===== src/rtl/shift_transmitter_pkg.sv =====
// rtl/shift_transmitter_pkg.sv - shared state encodings and width constants for the serial transmitter
package shift_transmitter_pkg;

  // Word width used when the instantiating design does not override it.
  localparam int DEFAULT_DATA_WIDTH = 16;

  // Transmitter FSM encodings; also seen by anything decoding state in a debug view.
  typedef enum logic [1:0] {
    IDLE  = 2'd0,
    SHIFT = 2'd1,
    DONE  = 2'd2
  } state_t;

  // Bits needed to hold a count from 0 up to and including the word width.
  function automatic int count_width(input int width);
    return $clog2(width + 1);
  endfunction

endpackage


===== src/rtl/shift_transmitter_bit_counter.sv =====
// rtl/shift_transmitter_bit_counter.sv - loadable down-counter of remaining bits with zero and last flags
module bit_counter #(
  parameter int WIDTH = 5
) (
  input  logic             clk,
  input  logic             rst,
  input  logic             load,
  input  logic [WIDTH-1:0] load_value,
  input  logic             dec,
  output logic [WIDTH-1:0] count,
  output logic             zero,
  output logic             last
);

  // Count register: load wins over decrement, and it saturates at zero instead of wrapping.
  always_ff @(posedge clk) begin
    if (rst) begin
      count <= '0;
    end else if (load) begin
      count <= load_value;
    end else if (dec && (count != '0)) begin
      count <= count - WIDTH'(1);
    end
  end

  // Flags decoded purely from the register so they carry no input-to-output path.
  always_comb begin
    zero = (count == '0);
    last = (count == WIDTH'(1));
  end

endmodule


===== src/rtl/shift_transmitter.sv =====
// rtl/shift_transmitter.sv - parallel-in serial-out transmitter with per-bit strobe and receiver back-pressure
module shift_transmitter
  import shift_transmitter_pkg::*;
#(
  parameter int DATA_WIDTH = DEFAULT_DATA_WIDTH
) (
  input  logic                  clk,
  input  logic                  rst,
  input  logic                  start,
  input  logic [DATA_WIDTH-1:0] data_in,
  input  logic                  msb_first,
  input  logic                  pause,
  output logic                  ser_out,
  output logic                  ser_strb,
  output logic                  busy,
  output logic                  done
);

  localparam int CNT_W = count_width(DATA_WIDTH);
  localparam logic [CNT_W-1:0] CNT_LOAD = CNT_W'(DATA_WIDTH);

  state_t                state;
  state_t                state_next;
  logic [DATA_WIDTH-1:0] shreg;
  logic                  msb_q;
  logic                  strb_q;
  logic                  accept;
  logic                  consume;
  logic                  finish;
  logic [CNT_W-1:0]      cnt;
  logic                  cnt_zero;
  logic                  cnt_last;

  // Handshake qualifiers. pause is registered through strb_q, so it gates the
  // strobe of the cycle after it is sampled and never reaches an output directly.
  always_comb begin
    accept  = (state == IDLE) && start;
    consume = (state == SHIFT) && strb_q;
    finish  = consume && cnt_last;
  end

  bit_counter #(
    .WIDTH (CNT_W)
  ) u_bit_counter (
    .clk        (clk),
    .rst        (rst),
    .load       (accept),
    .load_value (CNT_LOAD),
    .dec        (consume),
    .count      (cnt),
    .zero       (cnt_zero),
    .last       (cnt_last)
  );

  // State register.
  always_ff @(posedge clk) begin
    if (rst) begin
      state <= IDLE;
    end else begin
      state <= state_next;
    end
  end

  // Next-state logic; the zero check keeps SHIFT from stalling if the count is ever empty.
  always_comb begin
    state_next = state;
    case (state)
      IDLE:    if (start) state_next = SHIFT;
      SHIFT:   if (finish || cnt_zero) state_next = DONE;
      DONE:    state_next = IDLE;
      default: state_next = IDLE;
    endcase
  end

  // Word and bit order captured at acceptance; one place shifted out, zero filled, per strobe.
  always_ff @(posedge clk) begin
    if (rst) begin
      shreg <= '0;
      msb_q <= 1'b0;
    end else if (accept) begin
      shreg <= data_in;
      msb_q <= msb_first;
    end else if (consume) begin
      if (msb_q) begin
        shreg <= {shreg[DATA_WIDTH-2:0], 1'b0};
      end else begin
        shreg <= {1'b0, shreg[DATA_WIDTH-1:1]};
      end
    end
  end

  // Strobe enable for the next cycle: the first bit always goes out right after
  // acceptance, later bits only when the receiver was not pausing at the edge.
  always_ff @(posedge clk) begin
    if (rst) begin
      strb_q <= 1'b0;
    end else if (accept) begin
      strb_q <= 1'b1;
    end else if ((state == SHIFT) && !finish && !cnt_zero) begin
      strb_q <= !pause;
    end else begin
      strb_q <= 1'b0;
    end
  end

  // Outputs decoded from state and registers only; the pending bit stays on ser_out while paused.
  always_comb begin
    ser_strb = 1'b0;
    ser_out  = 1'b0;
    busy     = (state != IDLE);
    done     = (state == DONE);
    if (state == SHIFT) begin
      ser_strb = strb_q;
      ser_out  = msb_q ? shreg[DATA_WIDTH-1] : shreg[0];
    end
  end

endmodule


===== config.mk =====
export PLATFORM = asap7
export DESIGN_NAME = shift_transmitter
export DESIGN_NICKNAME = d
export VERILOG_FILES = /design/src/rtl/shift_transmitter_pkg.sv /design/src/rtl/shift_transmitter_bit_counter.sv /design/src/rtl/shift_transmitter.sv
export SDC_FILE = /design/constraint.sdc
export NUM_CORES = 1
export LEC_CHECK = 0
export ABC_AREA = 1
export BUFFER_PORTS_ARGS = -buffer_cell BUFx2_ASAP7_75t_R
export CAP_MARGIN = 15
export CORE_MARGIN = 1
export CORE_UTILIZATION = 60
export CORNER = WC
export DETAILED_ROUTE_END_ITERATION = 8
export GPL_TIMING_DRIVEN = 0
export PLACE_DENSITY = 0.84
export SLEW_MARGIN = 20
export SYNTH_ARGS = -nofsm -noshare
export SYNTH_HDL_FRONTEND = slang
export SYNTH_SLANG_ARGS = --single-unit
export TNS_END_PERCENT = 30

===== constraint.sdc =====
# times in ps, capacitances in fF
create_clock -name clk -period 900 [get_ports clk]
set_input_delay 90 -clock clk [delete_from_list [all_inputs] [get_ports clk]]
set_output_delay 90 -clock clk [all_outputs]
set_load 0.5 [all_outputs]

; ---- Word level (Yosys, flattened, before mapping)
; Cells that the tools add are included.
[op_classes]
n_reduce_logical = 18
n_mux = 13
add_sub_neg = 1
n_eq_ne = 5
[ops]
columns = cell, count
row1 = 16-bit two-way mux, 3
row2 = 5-bit two-way mux, 2
row3 = 1-bit logical AND, 6
row4 = 2-bit nonzero test, 3
row5 = 5-bit by 1-bit equality test with 1-bit output (second input constant), 1
row6 = 5-bit zero test, 1
row7 = 1-bit two-way mux, 5
row8 = 5-bit nonzero test, 1
row9 = 5-bit by 1-bit subtractor with 5-bit output (second input constant), 1
row10 = 2-bit two-way mux, 2
row11 = 2-bit inequality test (second input constant), 2
row12 = 2-bit case mux with 2 select lines, 1
row13 = 1-bit zero test, 3
row14 = 2-bit by 1-bit equality test with 1-bit output (second input constant), 1
row15 = 2-bit equality test (second input constant), 1
row16 = 2-bit zero test, 1
row17 = 2-bit AND reduction, 1
row18 = 2-bit OR reduction, 1
row19 = 1-bit logical OR, 1
[totals]
ff_bits = 25
output_inout_bits = 4
input_bits = 21
wordCells = 43

; ---- Longest topological paths before layout
; Gate-level depths: netlist of the first run.
[depth]
depth_word = 8
mapped_depth = 7
depth_no_buf = 7

; ---- By module
; From an unflattened synthesis of the first run, not the netlist that was laid out.
[unflattened]
hier_cells = 248
hier_area_um2 = 28.037
[by_module_without_submodules]
columns = module, cells_per_inst, instances, area_per_inst_um2, seq_area_each_um2
row1 = shift_transmitter, 200, 1, 22.060, 5.832
row2 = bit_counter, 48, 1, 5.978, 1.458

; ---- Worst setup path after synthesis of the first run
; No wires, ideal clock.
[synth_timing]
path_type = register -> register
from = register state[1]
to = register shreg[12]
slack_ps = 552.0
stages_incl_launch_ff = 6
period_less_slack_ps = 348.0
t_arrival_ps = 318.0
setup_time_ps = 30.0
t_required_ps = 870.0
cell_sequence = DFFHQNx1 > AND2x2 > NAND2x1 > BUFx6f > AOI21x1 > AOI21x1
[synth_via]
elab_chain_cells = 3
elab_cells_between_ends = 6
[synth_rtl]
columns = element, line
row1 = "start, declared", shift_transmitter.sv:22  ; state_t state;
row2 = "start signal, assigned", shift_transmitter.sv:60  ; state <= state_next;
row3 = 2-bit by 1-bit equality test with 1-bit output / 2-bit zero test (equally long branches), "shift_transmitter.sv:38, shift_transmitter.sv:37"
row4 = 1-bit logical AND (on tied branches), "shift_transmitter.sv:38, shift_transmitter.sv:37"
row5 = 2-bit nonzero test (no line) / 16-bit two-way mux (equally long branches), --
row6 = "end signal, assigned", shift_transmitter.sv:81  ; shreg <= data_in;
row7 = "end signal, assigned", shift_transmitter.sv:85  ; shreg <= {shreg[DATA_WIDTH-2:0], 1'b0};
row8 = "end signal, assigned", shift_transmitter.sv:87  ; shreg <= {1'b0, shreg[DATA_WIDTH-1:1]};
row9 = "end, declared", shift_transmitter.sv:24  ; logic [DATA_WIDTH-1:0] shreg;
; Several ways; a longest one is shown, not always the timed one.
; A chain may end at the register's enable or synchronous reset.

; ---- Worst setup path in the final report of the first run
[layout_timing]
from = register msb_q
to = output port ser_out
[layout_via]
elab_chain_cells = 2
[layout_rtl]
columns = element, line
row1 = "start, declared", shift_transmitter.sv:25  ; logic msb_q;
row2 = "start signal, assigned", shift_transmitter.sv:82  ; msb_q <= msb_first;
row3 = 1-bit two-way mux, shift_transmitter.sv:114  ; ser_out = msb_q ? shreg[DATA_WIDTH-1] : shreg[0];
row4 = 1-bit two-way mux, shift_transmitter.sv:112  ; if (state == SHIFT) begin
row5 = "end, declared", shift_transmitter.sv:13  ; output logic ser_out,
; No other way between the ends.

==> results of run 1 <==
## power by group through the flow
| stage | registers (W) | clock network [W] | logic (W) |
|---|---|---|---|
| floorplan | 0.0000315 | 0 | 0.0000164 |
| global route | 0.0000308 | 0.0000118 | 0.0000207 |
| finish | 0.0000306 | 0.0000113 | 0.0000197 |
| CTS | 0.0000306 | 0.0000112 | 0.0000197 |
| global placement | 0.0000317 | 0 | 0.0000193 |
| detailed placement | 0.0000317 | 0 | 0.0000196 |
## cell usage in the layout, fill, tap and decap left out
cell / Yosys / layout
BUFx2: 7 / 34
OAI21x1: 6 / 6
DFFHQNx1: 25 / 25
INVx3: 1 / 1
NAND3x1: 1 / 1
AOI21x1: 39 / 39
NOR2x2: 2 / 2
AND2x2: 3 / 3
INVx1: 18 / 18
AND3x1: 17 / 17
INVx2: 1 / 1
AO21x1: 29 / 29
NAND2x1: 19 / 19
BUFx6f: 3 / 3
NOR2x1: 23 / 23
XOR2x2: 1 / 1
BUFx3: 1 / 1
XNOR2x2: 2 / 2
NAND2x2: 1 / 1
## path summary, 6_finish.rpt
kind | end | cells after the start | startpoint
setup / recovery | ser_out | 5 | msb_q$_SDFFE_PP0P_
hold / removal | shreg[0]$_SDFFE_PP0P_ | 3 | data_in[0]
hold reg to reg | shreg[6]$_SDFFE_PP0P_ | 2 | shreg[6]$_SDFFE_PP0P_
setup reg to reg | shreg[14]$_SDFFE_PP0P_ | 5 | state[1]$_SDFFE_PP0P_
## routing by layer
| metal | track usage, % | part of all wire [%] | up-vias |
|---|---|---|---|
| M1 | - | - | 711 |
| M2 | 18.76 | 38 | 955 |
| M3 | 18.13 | 51 | 83 |
| M4 | 1.597 | 6.3 | 19 |
| M5 | 3.286 | 4.7 | 0 |
| M6 | 0 | 0 | 0 |
| M7 | 0 | 0 | - |
## through the flow
stage | cell area (sq um) | power [W] | util [%] | std cells
2_1_floorplan | 23.53 | 0.00004788 | - | 199
4_1_cts | 26.78 | 0.00006151 | 72.61 | 270
5_1_grt | 26.78 | 0.00006333 | 72.61 | 270
6_report | 26.78 | 0.00006165 | 72.61 | 270
3_3_place_gp | 26.49 | 0.00005092 | 71.82 | 266
3_5_place_dp | 26.49 | 0.00005135 | 71.82 | 266
## cell families after synthesis
family | synth area share, %
compound gates | 33.09
simple gates | 25.59
buf+inv | 8.302
flops | 30.98
xor+xnor | 2.045
## flip-flops by register name (all words and copies together) (netlist names)
register / count
u_bit_counter.count: 5
strb_q: 1
msb_q: 1
state: 2
shreg: 16
## area by class of cell
class | instances | area share [%]
well taps | 44 | 4.790
multi-input cells | 143 | 53.35
clock buffers | 4 | 1.089
repair buffers | 23 | 6.260
inverters | 20 | 3.429
flip-flops and latches | 25 | 27.22
plain buffers | 11 | 3.865
## worst max-delay path, delay by kind of cell, from the launching register on
family / cells / cell delay, ps
buffers and inverters: 3 / 136
AO/OA/AOI/OAI: 2 / 68
flip-flops: 1 / 86
==> flow_results.xml, run 1 <==
<?xml version="1.0" encoding="UTF-8"?>
<metrics>
  <group name="status">
    <metric name="outcome" unit="">finished clean</metric>
  </group>
  <group name="floorplan">
    <metric name="die_y" unit="um">8.262</metric>
    <metric name="dieArea" unit="sq um">68.26</metric>
    <metric name="rows" unit="">22</metric>
    <metric name="io-pin-count" unit="">25</metric>
    <metric name="die_w" unit="um">8.262</metric>
    <metric name="placeableCoreArea" unit="sq um">36.89</metric>
    <metric name="initial_core_utilization" unit="%">63.79</metric>
  </group>
  <group name="synth">
    <metric name="ys_ff_latch" unit="">25</metric>
    <metric name="synth.net_count" unit="">220</metric>
    <metric name="synth_top_cells_by_count" unit="">AOI21x1 (39), AO21x1 (29), DFFHQNx1 (25)</metric>
    <metric name="synthesis.area" unit="sq um">23.53</metric>
    <metric name="yosys_warnings" unit="">1</metric>
    <metric name="number_of_instances_in_the_synthesized_netlist" unit="">199</metric>
    <metric name="synth.yosys.seq_area_share" unit="%">30.98</metric>
    <metric name="dominantRegCellSynth" unit="">DFFHQNx1</metric>
    <metric name="avgSynthCellArea" unit="sq um">0.1183</metric>
    <metric name="synthDominantAreaCellType" unit="">DFFHQNx1</metric>
    <metric name="synth.top_cell.area_share" unit="%">30.98</metric>
    <metric name="netlist-cell-type-count" unit="">19</metric>
    <metric name="async_reset_ff_share" unit="%">0</metric>
    <metric name="yosys.cell_count.top_type" unit="">AOI21x1</metric>
    <metric name="yosys-top-cells-area" unit="">DFFHQNx1 (31%), AOI21x1 (19%), AO21x1 (11%), NOR2x1 (8.6%), NAND2x1 (7.1%)</metric>
  </group>
  <group name="power_and_ir_drop">
    <metric name="cellLeakagePower" unit="nW">301.4</metric>
    <metric name="power.combinational.fraction" unit="%">32.0</metric>
    <metric name="total_switching_power" unit="W">0.00002094</metric>
    <metric name="swShare" unit="%">33.96</metric>
    <metric name="ir_worst_vdd" unit="V">0.0008228</metric>
    <metric name="power-per-cell-area" unit="mW/mm^2">2302</metric>
    <metric name="p_int" unit="W">0.00004041</metric>
    <metric name="power.clock.fraction" unit="%">18.3</metric>
    <metric name="seq_power_share" unit="%">49.7</metric>
  </group>
  <group name="timing">
    <metric name="timing.final.hold_violations" unit="">0</metric>
    <metric name="hold_slack" unit="ps">42.49</metric>
    <metric name="fmax" unit="MHz">2202</metric>
    <metric name="worst_pin_slew" unit="ps">151.5</metric>
    <metric name="layout_min_cycle_time" unit="ps">454.1</metric>
    <metric name="drv_slew" unit="">0</metric>
    <metric name="timing.max_slew.rel_slack" unit="%">52.66</metric>
    <metric name="finalSetupViolations" unit="">0</metric>
    <metric name="layout_worst_path_cycle_share" unit="%">50.46</metric>
    <metric name="grt_setup_unrepaired" unit="">false</metric>
    <metric name="fin_ws" unit="ps">445.9</metric>
    <metric name="fin_worst_skew" unit="ps">6.574</metric>
    <metric name="setup_total_negative_slack" unit="ps">0</metric>
  </group>
  <group name="critical_path">
    <metric name="worst_setup_path_end_kind" unit="">output pin</metric>
    <metric name="critical_path.most_common_cell" unit="">BUFx2</metric>
    <metric name="critPathArrivalTime" unit="ps">364</metric>
    <metric name="worstPathMaxFanout" unit="">10</metric>
    <metric name="crit_path_top_delay_cell" unit="">DFFHQNx1</metric>
    <metric name="slowest_delay" unit="ps">86</metric>
    <metric name="reg2reg_setup_slack" unit="ps">513</metric>
    <metric name="cp_cell_sequence" unit="">BUFx2, BUFx2, AO21x1, AOI21x1, BUFx2</metric>
    <metric name="critPathRequiredTime" unit="ps">810</metric>
    <metric name="worst-setup-path-type" unit="">flip-flop to output pin</metric>
    <metric name="crit_path_start_kind" unit="">flip-flop</metric>
  </group>
  <group name="layout">
    <metric name="seq_area" unit="sq um">7.290</metric>
    <metric name="multiInputGateArea" unit="sq um">14.29</metric>
    <metric name="antenna-diode-count" unit="">0</metric>
    <metric name="area.growth.synth_to_final" unit="%">13.82</metric>
    <metric name="nets" unit="">248</metric>
    <metric name="post_route_cells_drive_above_1_share" unit="%">21.68</metric>
    <metric name="layout_fillers" unit="">212</metric>
  </group>
  <group name="global_routing">
    <metric name="grt_pass1_vias" unit="">1778</metric>
    <metric name="wire_length_of_the_first_global_routing_pass" unit="um">756</metric>
    <metric name="grt_overflow" unit="">0</metric>
    <metric name="grt_use_total" unit="%">8.640</metric>
    <metric name="pin_count_of_the_biggest_net_entering_global_routing" unit="">14</metric>
  </group>
  <group name="place">
    <metric name="port_buffers" unit="">23</metric>
    <metric name="globalplace.congestion" unit="">0.4990</metric>
    <metric name="place_worst_setup_slack" unit="ps">512.7</metric>
    <metric name="post-dp-hpwl" unit="um">338</metric>
  </group>
  <group name="clock_network">
    <metric name="clk-insertion-delay-late" unit="ps">74</metric>
    <metric name="cts-buffers-inserted" unit="">3</metric>
    <metric name="tritoncts" unit="">built</metric>
    <metric name="post_cts.resized_instances" unit="">0</metric>
    <metric name="clock_buffer_depth" unit="">2</metric>
    <metric name="cts_htree_levels" unit="">1</metric>
    <metric name="cts_root_buffer_type" unit="">BUFx2</metric>
    <metric name="clkTransAtPathRegs" unit="ps">66</metric>
    <metric name="post-cts-setup-buffer-count" unit="">0</metric>
    <metric name="cts.hold.buffers_added" unit="">0</metric>
    <metric name="clkSinkCount" unit="">25</metric>
  </group>
  <group name="routing">
    <metric name="detailroute.wirelength.m4" unit="um">28</metric>
    <metric name="routedWlPerCell" unit="um">1.644</metric>
    <metric name="drt_first_pass_iters" unit="">3</metric>
    <metric name="drt.antenna.violating_nets" unit="">0</metric>
    <metric name="drt_iter0_markers" unit="">41</metric>
    <metric name="avgViaCountPerCell" unit="">6.548</metric>
    <metric name="dr_wl_m3" unit="um">225</metric>
    <metric name="drc" unit="">0</metric>
    <metric name="route.vias.total" unit="">1768</metric>
    <metric name="detail_route.wirelength" unit="um">444</metric>
    <metric name="drt-m2-wl" unit="um">169</metric>
  </group>
  <group name="run">
    <metric name="timing.max_cap.violations" unit="">0</metric>
  </group>
  <group name="hold_path">
    <metric name="min_delay_worst_type" unit="">primary input to flip-flop</metric>
  </group>
</metrics>
Power figures use the tool's default switching activity.
==> inputs of run 2 (changes only) <==
- CORE_UTILIZATION: 60 -> 52
- PLACE_DENSITY: 0.84 -> 0.77
- clock period: 900 -> 405 ps (I/O delays scaled with it)
==> run 2 against run 1 <==
Net effect:
- global-route usage down 1.4 points
- wire length is 5.4% lower
- register-to-register slack got worse by 500 ps
- non-clock buffer count up 5
- setup slack lost 430 ps
- final cell count increased by 3.3%
- first-iteration DRC count fell by 12%
- via count is 3.8% lower
- clock power grew 130%
- flip-flop and latch count did not move
- largest power group unchanged
- highest routed layer unchanged
==> flow_results.xml, run 2 (synthesized netlist as in run 1, its figures left out) <==
<?xml version="1.0" encoding="UTF-8"?>
<metrics>
  <group name="place">
    <metric name="dpl-instance-area" unit="sq um">26.61</metric>
    <metric name="post-dp-hpwl" unit="um">312.4</metric>
    <metric name="port_buffers" unit="">23</metric>
    <metric name="globalplace.congestion" unit="">0.4964</metric>
  </group>
  <group name="routing">
    <metric name="drt_iter0_markers" unit="">36</metric>
    <metric name="routedWlPerCell" unit="um">1.505</metric>
    <metric name="drt_first_pass_iters" unit="">2</metric>
    <metric name="drt.antenna.violating_nets" unit="">0</metric>
    <metric name="avgViaCountPerCell" unit="">6.093</metric>
    <metric name="detail_route.wirelength" unit="um">420</metric>
    <metric name="drc" unit="">0</metric>
    <metric name="route.vias.total" unit="">1700</metric>
  </group>
  <group name="status">
    <metric name="outcome" unit="">finished clean</metric>
  </group>
  <group name="timing">
    <metric name="layout_min_cycle_time" unit="ps">392.0</metric>
    <metric name="finalSetupViolations" unit="">0</metric>
    <metric name="setup_total_negative_slack" unit="ps">0</metric>
    <metric name="timing.final.hold_violations" unit="">0</metric>
    <metric name="hold_slack" unit="ps">5.112</metric>
    <metric name="timing.max_slew.rel_slack" unit="%">51.44</metric>
    <metric name="fin_worst_skew" unit="ps">6.707</metric>
    <metric name="fmax" unit="MHz">2551</metric>
    <metric name="layout_worst_path_cycle_share" unit="%">96.80</metric>
    <metric name="grt_setup_unrepaired" unit="">false</metric>
    <metric name="worst_pin_slew" unit="ps">155.4</metric>
    <metric name="drv_slew" unit="">0</metric>
  </group>
  <group name="layout">
    <metric name="antenna-diode-count" unit="">0</metric>
    <metric name="postLayoutCoreUtil" unit="%">62.94</metric>
    <metric name="post_route_cells_drive_above_1_share" unit="%">23.81</metric>
    <metric name="layout.cells.most_common_list" unit="">AOI21x1 (39), BUFx2 (37), AO21x1 (29)</metric>
    <metric name="area.growth.synth_to_final" unit="%">16.05</metric>
    <metric name="largest_register_ff_count" unit="">16</metric>
    <metric name="layout_commonest_cell" unit="">AOI21x1</metric>
    <metric name="top_regs" unit="">shreg (16), u_bit_counter.count (5), state (2)</metric>
    <metric name="registers.top_by_ff_count" unit="">shreg</metric>
    <metric name="nets" unit="">253</metric>
    <metric name="finalInstanceArea" unit="sq um">27.31</metric>
  </group>
  <group name="critical_path">
    <metric name="critPathArrivalTime" unit="ps">448</metric>
    <metric name="worst-setup-path-type" unit="">flip-flop to flip-flop</metric>
    <metric name="worstPathMaxFanout" unit="">10</metric>
    <metric name="crit_path_start_kind" unit="">flip-flop</metric>
    <metric name="worst_setup_path_end_kind" unit="">flip-flop</metric>
    <metric name="critPathRequiredTime" unit="ps">461</metric>
  </group>
  <group name="hold_path">
    <metric name="min_delay_worst_type" unit="">primary input to flip-flop</metric>
  </group>
  <group name="power_and_ir_drop">
    <metric name="report.power.total" unit="W">0.0001374</metric>
    <metric name="cellLeakagePower" unit="nW">308.5</metric>
    <metric name="power-per-cell-area" unit="mW/mm^2">5031</metric>
    <metric name="ir_worst_vdd" unit="V">0.0009846</metric>
  </group>
  <group name="clock_network">
    <metric name="cts_root_buffer_type" unit="">BUFx2</metric>
    <metric name="cts-buffers-inserted" unit="">3</metric>
    <metric name="clkTransAtPathRegs" unit="ps">67</metric>
    <metric name="cts_htree_levels" unit="">1</metric>
    <metric name="clock_buffer_depth" unit="">2</metric>
    <metric name="clk-insertion-delay-late" unit="ps">75</metric>
    <metric name="tritoncts" unit="">built</metric>
    <metric name="post-cts-setup-buffer-count" unit="">0</metric>
    <metric name="clkSinkCount" unit="">25</metric>
  </group>
  <group name="global_routing">
    <metric name="pin_count_of_the_biggest_net_entering_global_routing" unit="">14</metric>
    <metric name="grt_overflow" unit="">0</metric>
    <metric name="grt_use_total" unit="%">7.201</metric>
    <metric name="wire_length_of_the_first_global_routing_pass" unit="um">701</metric>
    <metric name="grt_pass1_vias" unit="">1608</metric>
  </group>
  <group name="floorplan">
    <metric name="initial_core_utilization" unit="%">54.23</metric>
    <metric name="placeableCoreArea" unit="sq um">43.39</metric>
    <metric name="die_y" unit="um">8.727</metric>
    <metric name="io-pin-count" unit="">25</metric>
    <metric name="die_w" unit="um">8.727</metric>
    <metric name="rows" unit="">24</metric>
    <metric name="dieArea" unit="sq um">76.16</metric>
  </group>
  <group name="run">
    <metric name="timing.max_cap.violations" unit="">0</metric>
  </group>
</metrics>
-- run 2: cell count changes in the layout (fill, tap and decap cells not counted), sizes merged --
cell / before / now
BUF: 38 / 43
-- run 2: power by group --
group	switching [W]	internal, W	leakage, nW
Combinational	0.0000251	0.0000187	237
Sequential	0.00000391	0.0000639	67.5
Clock	0.0000176	0.00000787	3.77
Total	0.0000466	0.0000905	309
-- run 2: layout make-up --
class / count / area [sq um]
buffer: 11 / 1.064
tap: 48 / 1.400
clock buffer: 4 / 0.2916
timing repair buffer: 28 / 2.041
inverter: 20 / 0.9331
fill: 255 / 16.08
multi-input combinational: 143 / 14.29
sequential: 25 / 7.290
-- run 2: metal layers --
metal  routed length, um  vias to the layer above  part of all wire [%]  global-route usage [%]
M1                     -                      721                     -                       -
M2                   176                      897                    42                   16.75
M3                   193                       65                    46                   13.39
M4                    32                       17                   7.6                   2.145
M5                    17                        0                   4.0                   2.806
M6                     0                        0                     0                       0
M7                     0                        -                     0                       0
-- run 2: critical path, cell delays in order, from the launching register on --
cell	delay, ps
DFFHQNx1	117
AND2x2	62
NAND2x1	81
BUFx6f	66
AOI21x1	23
AOI21x1	19
-- run 2: worst paths after layout --
path                                       startpoint                     end  slack, ps  depth (start not counted)
worst max-delay path            state[1]$_SDFFE_PP0P_  shreg[12]$_SDFFE_PP0P_         13                          5
worst min-delay path                       data_in[2]   shreg[2]$_SDFFE_PP0P_          5                          4
worst max register to register  state[1]$_SDFFE_PP0P_  shreg[12]$_SDFFE_PP0P_         13                          5
worst min register to register  shreg[5]$_SDFFE_PP0P_   shreg[5]$_SDFFE_PP0P_         98                          2
-- run 2: timing repair --
action	4_1_cts	5_1_grt
endpoints found under the setup margin	1	2
endpoints found under the hold margin	8	1
resized for setup	1	2
hold buffers	4	1
-- run 2: metrics by stage --
step,worst slack (ps),instances
floorplan,56.99,199
global placement,28.21,270
detailed placement,24.75,270
CTS,3.964,278
global route,0.1676,279
finish,12.98,279
==> inputs of run 3 (changes only) <==
- CORE_UTILIZATION: 52 -> 53
- PLACE_DENSITY: 0.77 -> default
- PLACE_DENSITY_LB_ADDON: default -> 0.2
- SYNTH_HIERARCHICAL: default -> 1
- SYNTH_MINIMUM_KEEP_SIZE: default -> 0
==> run 3 against run 2 <==
Net effect:
- global-route usage down 0.56 points
- die area grew 13%
- final cell count up 20%
- core utilization is 0.12 points higher
- synthesized cell count up 25%
- largest power group is now combinational logic
- highest routed layer unchanged
==> flow_results.xml, run 3 <==
<?xml version="1.0" encoding="UTF-8"?>
<metrics>
  <group name="timing">
    <metric name="fin_worst_skew" unit="ps">7.047</metric>
    <metric name="setup_total_negative_slack" unit="ps">0</metric>
    <metric name="fmax" unit="MHz">2546</metric>
    <metric name="layout_worst_path_cycle_share" unit="%">97.00</metric>
    <metric name="layout_min_cycle_time" unit="ps">392.8</metric>
    <metric name="timing.max_slew.rel_slack" unit="%">46.22</metric>
    <metric name="finalSetupViolations" unit="">0</metric>
    <metric name="worst_pin_slew" unit="ps">172.1</metric>
    <metric name="grt_setup_unrepaired" unit="">true</metric>
    <metric name="drv_slew" unit="">0</metric>
    <metric name="timing.final.hold_violations" unit="">0</metric>
  </group>
  <group name="layout">
    <metric name="largest_register_ff_count" unit="">16</metric>
    <metric name="layout_commonest_cell" unit="">INVx1</metric>
    <metric name="area.growth.synth_to_final" unit="%">14.25</metric>
    <metric name="layout_fillers" unit="">313</metric>
    <metric name="nets" unit="">304</metric>
    <metric name="layout.cells.most_common_list" unit="">INVx1 (41), NOR2x1 (39), BUFx2 (37), OAI21x1 (37)</metric>
    <metric name="top_regs" unit="">shreg (16), u_bit_counter/count (5), state (2)</metric>
    <metric name="multiInputGateArea" unit="sq um">17.38</metric>
    <metric name="registers.top_by_ff_count" unit="">shreg</metric>
    <metric name="postLayoutCoreUtil" unit="%">63.06</metric>
    <metric name="finalNonFillerCells" unit="">334</metric>
    <metric name="post_route_cells_drive_above_1_share" unit="%">28.72</metric>
    <metric name="antenna-diode-count" unit="">0</metric>
    <metric name="seq_area" unit="sq um">7.290</metric>
  </group>
  <group name="critical_path">
    <metric name="worst_setup_path_end_kind" unit="">flip-flop</metric>
    <metric name="worst-setup-path-type" unit="">flip-flop to flip-flop</metric>
    <metric name="critPathArrivalTime" unit="ps">449</metric>
    <metric name="crit_path_start_kind" unit="">flip-flop</metric>
    <metric name="worstPathMaxFanout" unit="">10</metric>
    <metric name="reg2reg_setup_slack" unit="ps">12</metric>
    <metric name="critPathRequiredTime" unit="ps">462</metric>
  </group>
  <group name="status">
    <metric name="outcome" unit="">finished clean</metric>
  </group>
  <group name="synth">
    <metric name="synth.top_cell.area_share" unit="%">26.00</metric>
    <metric name="yosys-top-cells-area" unit="">DFFHQNx1 (26%), OAI21x1 (15%), NOR2x1 (12%), AOI21x1 (10%), NAND2x1 (7.8%)</metric>
    <metric name="dominantRegCellSynth" unit="">DFFHQNx1</metric>
    <metric name="number_of_instances_in_the_synthesized_netlist" unit="">248</metric>
    <metric name="synthDominantAreaCellType" unit="">DFFHQNx1</metric>
    <metric name="synthesis.area" unit="sq um">28.04</metric>
    <metric name="async_reset_ff_share" unit="%">0</metric>
    <metric name="avgSynthCellArea" unit="sq um">0.1131</metric>
    <metric name="ys_ff_latch" unit="">25</metric>
    <metric name="synth.yosys.seq_area_share" unit="%">26.00</metric>
    <metric name="netlist-cell-type-count" unit="">27</metric>
    <metric name="yosys.cell_count.top_type" unit="">INVx1</metric>
    <metric name="synth_top_cells_by_count" unit="">INVx1 (42), NOR2x1 (39), OAI21x1 (37)</metric>
    <metric name="yosys_warnings" unit="">33</metric>
  </group>
  <group name="clock_network">
    <metric name="tritoncts" unit="">built</metric>
    <metric name="cts_root_buffer_type" unit="">BUFx2</metric>
    <metric name="clkTransAtPathRegs" unit="ps">68</metric>
    <metric name="clock_buffer_depth" unit="">2</metric>
    <metric name="cts-buffers-inserted" unit="">3</metric>
    <metric name="clkSinkCount" unit="">25</metric>
    <metric name="cts_htree_levels" unit="">1</metric>
    <metric name="clk-insertion-delay-late" unit="ps">76</metric>
  </group>
  <group name="routing">
    <metric name="detail_route.wirelength" unit="um">444</metric>
    <metric name="drt_first_pass_iters" unit="">2</metric>
    <metric name="drt-m2-wl" unit="um">183</metric>
    <metric name="drt.antenna.violating_nets" unit="">0</metric>
    <metric name="avgViaCountPerCell" unit="">5.626</metric>
    <metric name="drc" unit="">0</metric>
    <metric name="dr_wl_m3" unit="um">219</metric>
    <metric name="detailroute.wirelength.m4" unit="um">23</metric>
    <metric name="route.vias.total" unit="">1879</metric>
    <metric name="routedWlPerCell" unit="um">1.329</metric>
    <metric name="drt_iter0_markers" unit="">13</metric>
  </group>
  <group name="global_routing">
    <metric name="pin_count_of_the_biggest_net_entering_global_routing" unit="">27</metric>
    <metric name="grt_pass1_vias" unit="">1852</metric>
    <metric name="grt_overflow" unit="">0</metric>
    <metric name="grt_use_total" unit="%">6.642</metric>
    <metric name="wire_length_of_the_first_global_routing_pass" unit="um">760</metric>
  </group>
  <group name="floorplan">
    <metric name="die_w" unit="um">9.273</metric>
    <metric name="io-pin-count" unit="">25</metric>
    <metric name="placeableCoreArea" unit="sq um">50.80</metric>
    <metric name="die_y" unit="um">9.273</metric>
    <metric name="dieArea" unit="sq um">85.99</metric>
    <metric name="initial_core_utilization" unit="%">55.19</metric>
    <metric name="rows" unit="">26</metric>
  </group>
  <group name="place">
    <metric name="place_inst" unit="">327</metric>
    <metric name="post-dp-hpwl" unit="um">345.9</metric>
    <metric name="port_buffers" unit="">24</metric>
    <metric name="globalplace.congestion" unit="">0.5010</metric>
  </group>
  <group name="power_and_ir_drop">
    <metric name="ir_worst_vdd" unit="V">0.001435</metric>
    <metric name="power-per-cell-area" unit="mW/mm^2">5989</metric>
    <metric name="cellLeakagePower" unit="nW">335.6</metric>
  </group>
  <group name="hold_path">
    <metric name="min_delay_worst_type" unit="">primary input to flip-flop</metric>
  </group>
  <group name="run">
    <metric name="timing.max_cap.violations" unit="">0</metric>
  </group>
</metrics>
-- run 3: cell types whose count changed after synthesis, sizes merged, moves of 4 or more --
cell / delta
AND2: +15
AOI21: -15
NOR2: +15
OAI21: +31
NAND2: +8
INV: +26
AND3: -16
OA21: +4
AO21: -28
-- run 3: metal layers --
layer  share of wire (%)  track usage (%)
M7                     0                0
M6                     0                0
M5                   3.8            2.465
M4                   5.2            1.464
M3                    49            13.79
M2                    41            14.37
-- run 3: worst paths after layout --
kind | depth (start not counted) | start | endpoint
worst max-delay path | 7 | state[0]$_SDFFE_PP0P_ | shreg[2]$_SDFFE_PP0P_
worst min-delay path | 3 | rst | u_bit_counter/count[1]$_SDFFE_PP0P_
worst max register to register | 7 | state[0]$_SDFFE_PP0P_ | shreg[2]$_SDFFE_PP0P_
worst min register to register | 3 | shreg[1]$_SDFFE_PP0P_ | shreg[1]$_SDFFE_PP0P_
-- run 3: layout make-up --
type | count | area share [%]
repair buffers | 29 | 6.600
flip-flops and latches | 25 | 22.76
well taps | 52 | 4.734
plain buffers | 10 | 3.459
inverters | 46 | 6.600
multi-input cells | 163 | 54.26
clock buffers | 4 | 0.9103
tie cells | 5 | 0.6827
-- run 3: critical path, cell delays in order (launching register included) --
cell,delay (ps)
DFFHQNx1,93
BUFx6f,36
BUFx2,35
NOR3x2,34
NOR2x1,64
BUFx4f,64
AOI21x1,25
NOR2x1,16
-- run 3: where the power goes --
part           switching, W  total (W)  internal, W
clock             0.0000181  0.0000259   0.00000788
sequential       0.00000563  0.0000749    0.0000692
combinational     0.0000520  0.0000910    0.0000388
total             0.0000757   0.000192     0.000116
-- run 3: timing repair --
action / in CTS / in global routing
setup buffers: 1 / 1
pin swaps: 1 / 0
resized for setup: 1 / 3
hold endpoints to repair: 5 / 0
setup endpoints to repair: 4 / 7
hold buffers: 3 / 0
-- run 3: cells by family after synthesis --
kind of cell / after synthesis / share of synthesized area [%]
flops: 25 / 26.00
buf+inv: 58 / 11.70
other cells: 2 / 0.3120
compound gates: 67 / 27.77
xor+xnor: 3 / 1.716
simple gates: 93 / 32.50
-- run 3: per-stage QoR --
stage / hold slack, ps / area [sq um] / total power [W] / setup WS, ps
floorplan: 31.82 / 28.30 / 0.0001576 / 0.3070
global placement: 77.25 / 31.57 / 0.0001680 / -24.29
detailed placement: 77.79 / 31.57 / 0.0001685 / -26.18
CTS: 4.310 / 31.90 / 0.0001920 / 2.720
global route: 2.578 / 32.03 / 0.0001986 / -2.528
finish: 5.529 / 32.03 / 0.0001918 / 12.17
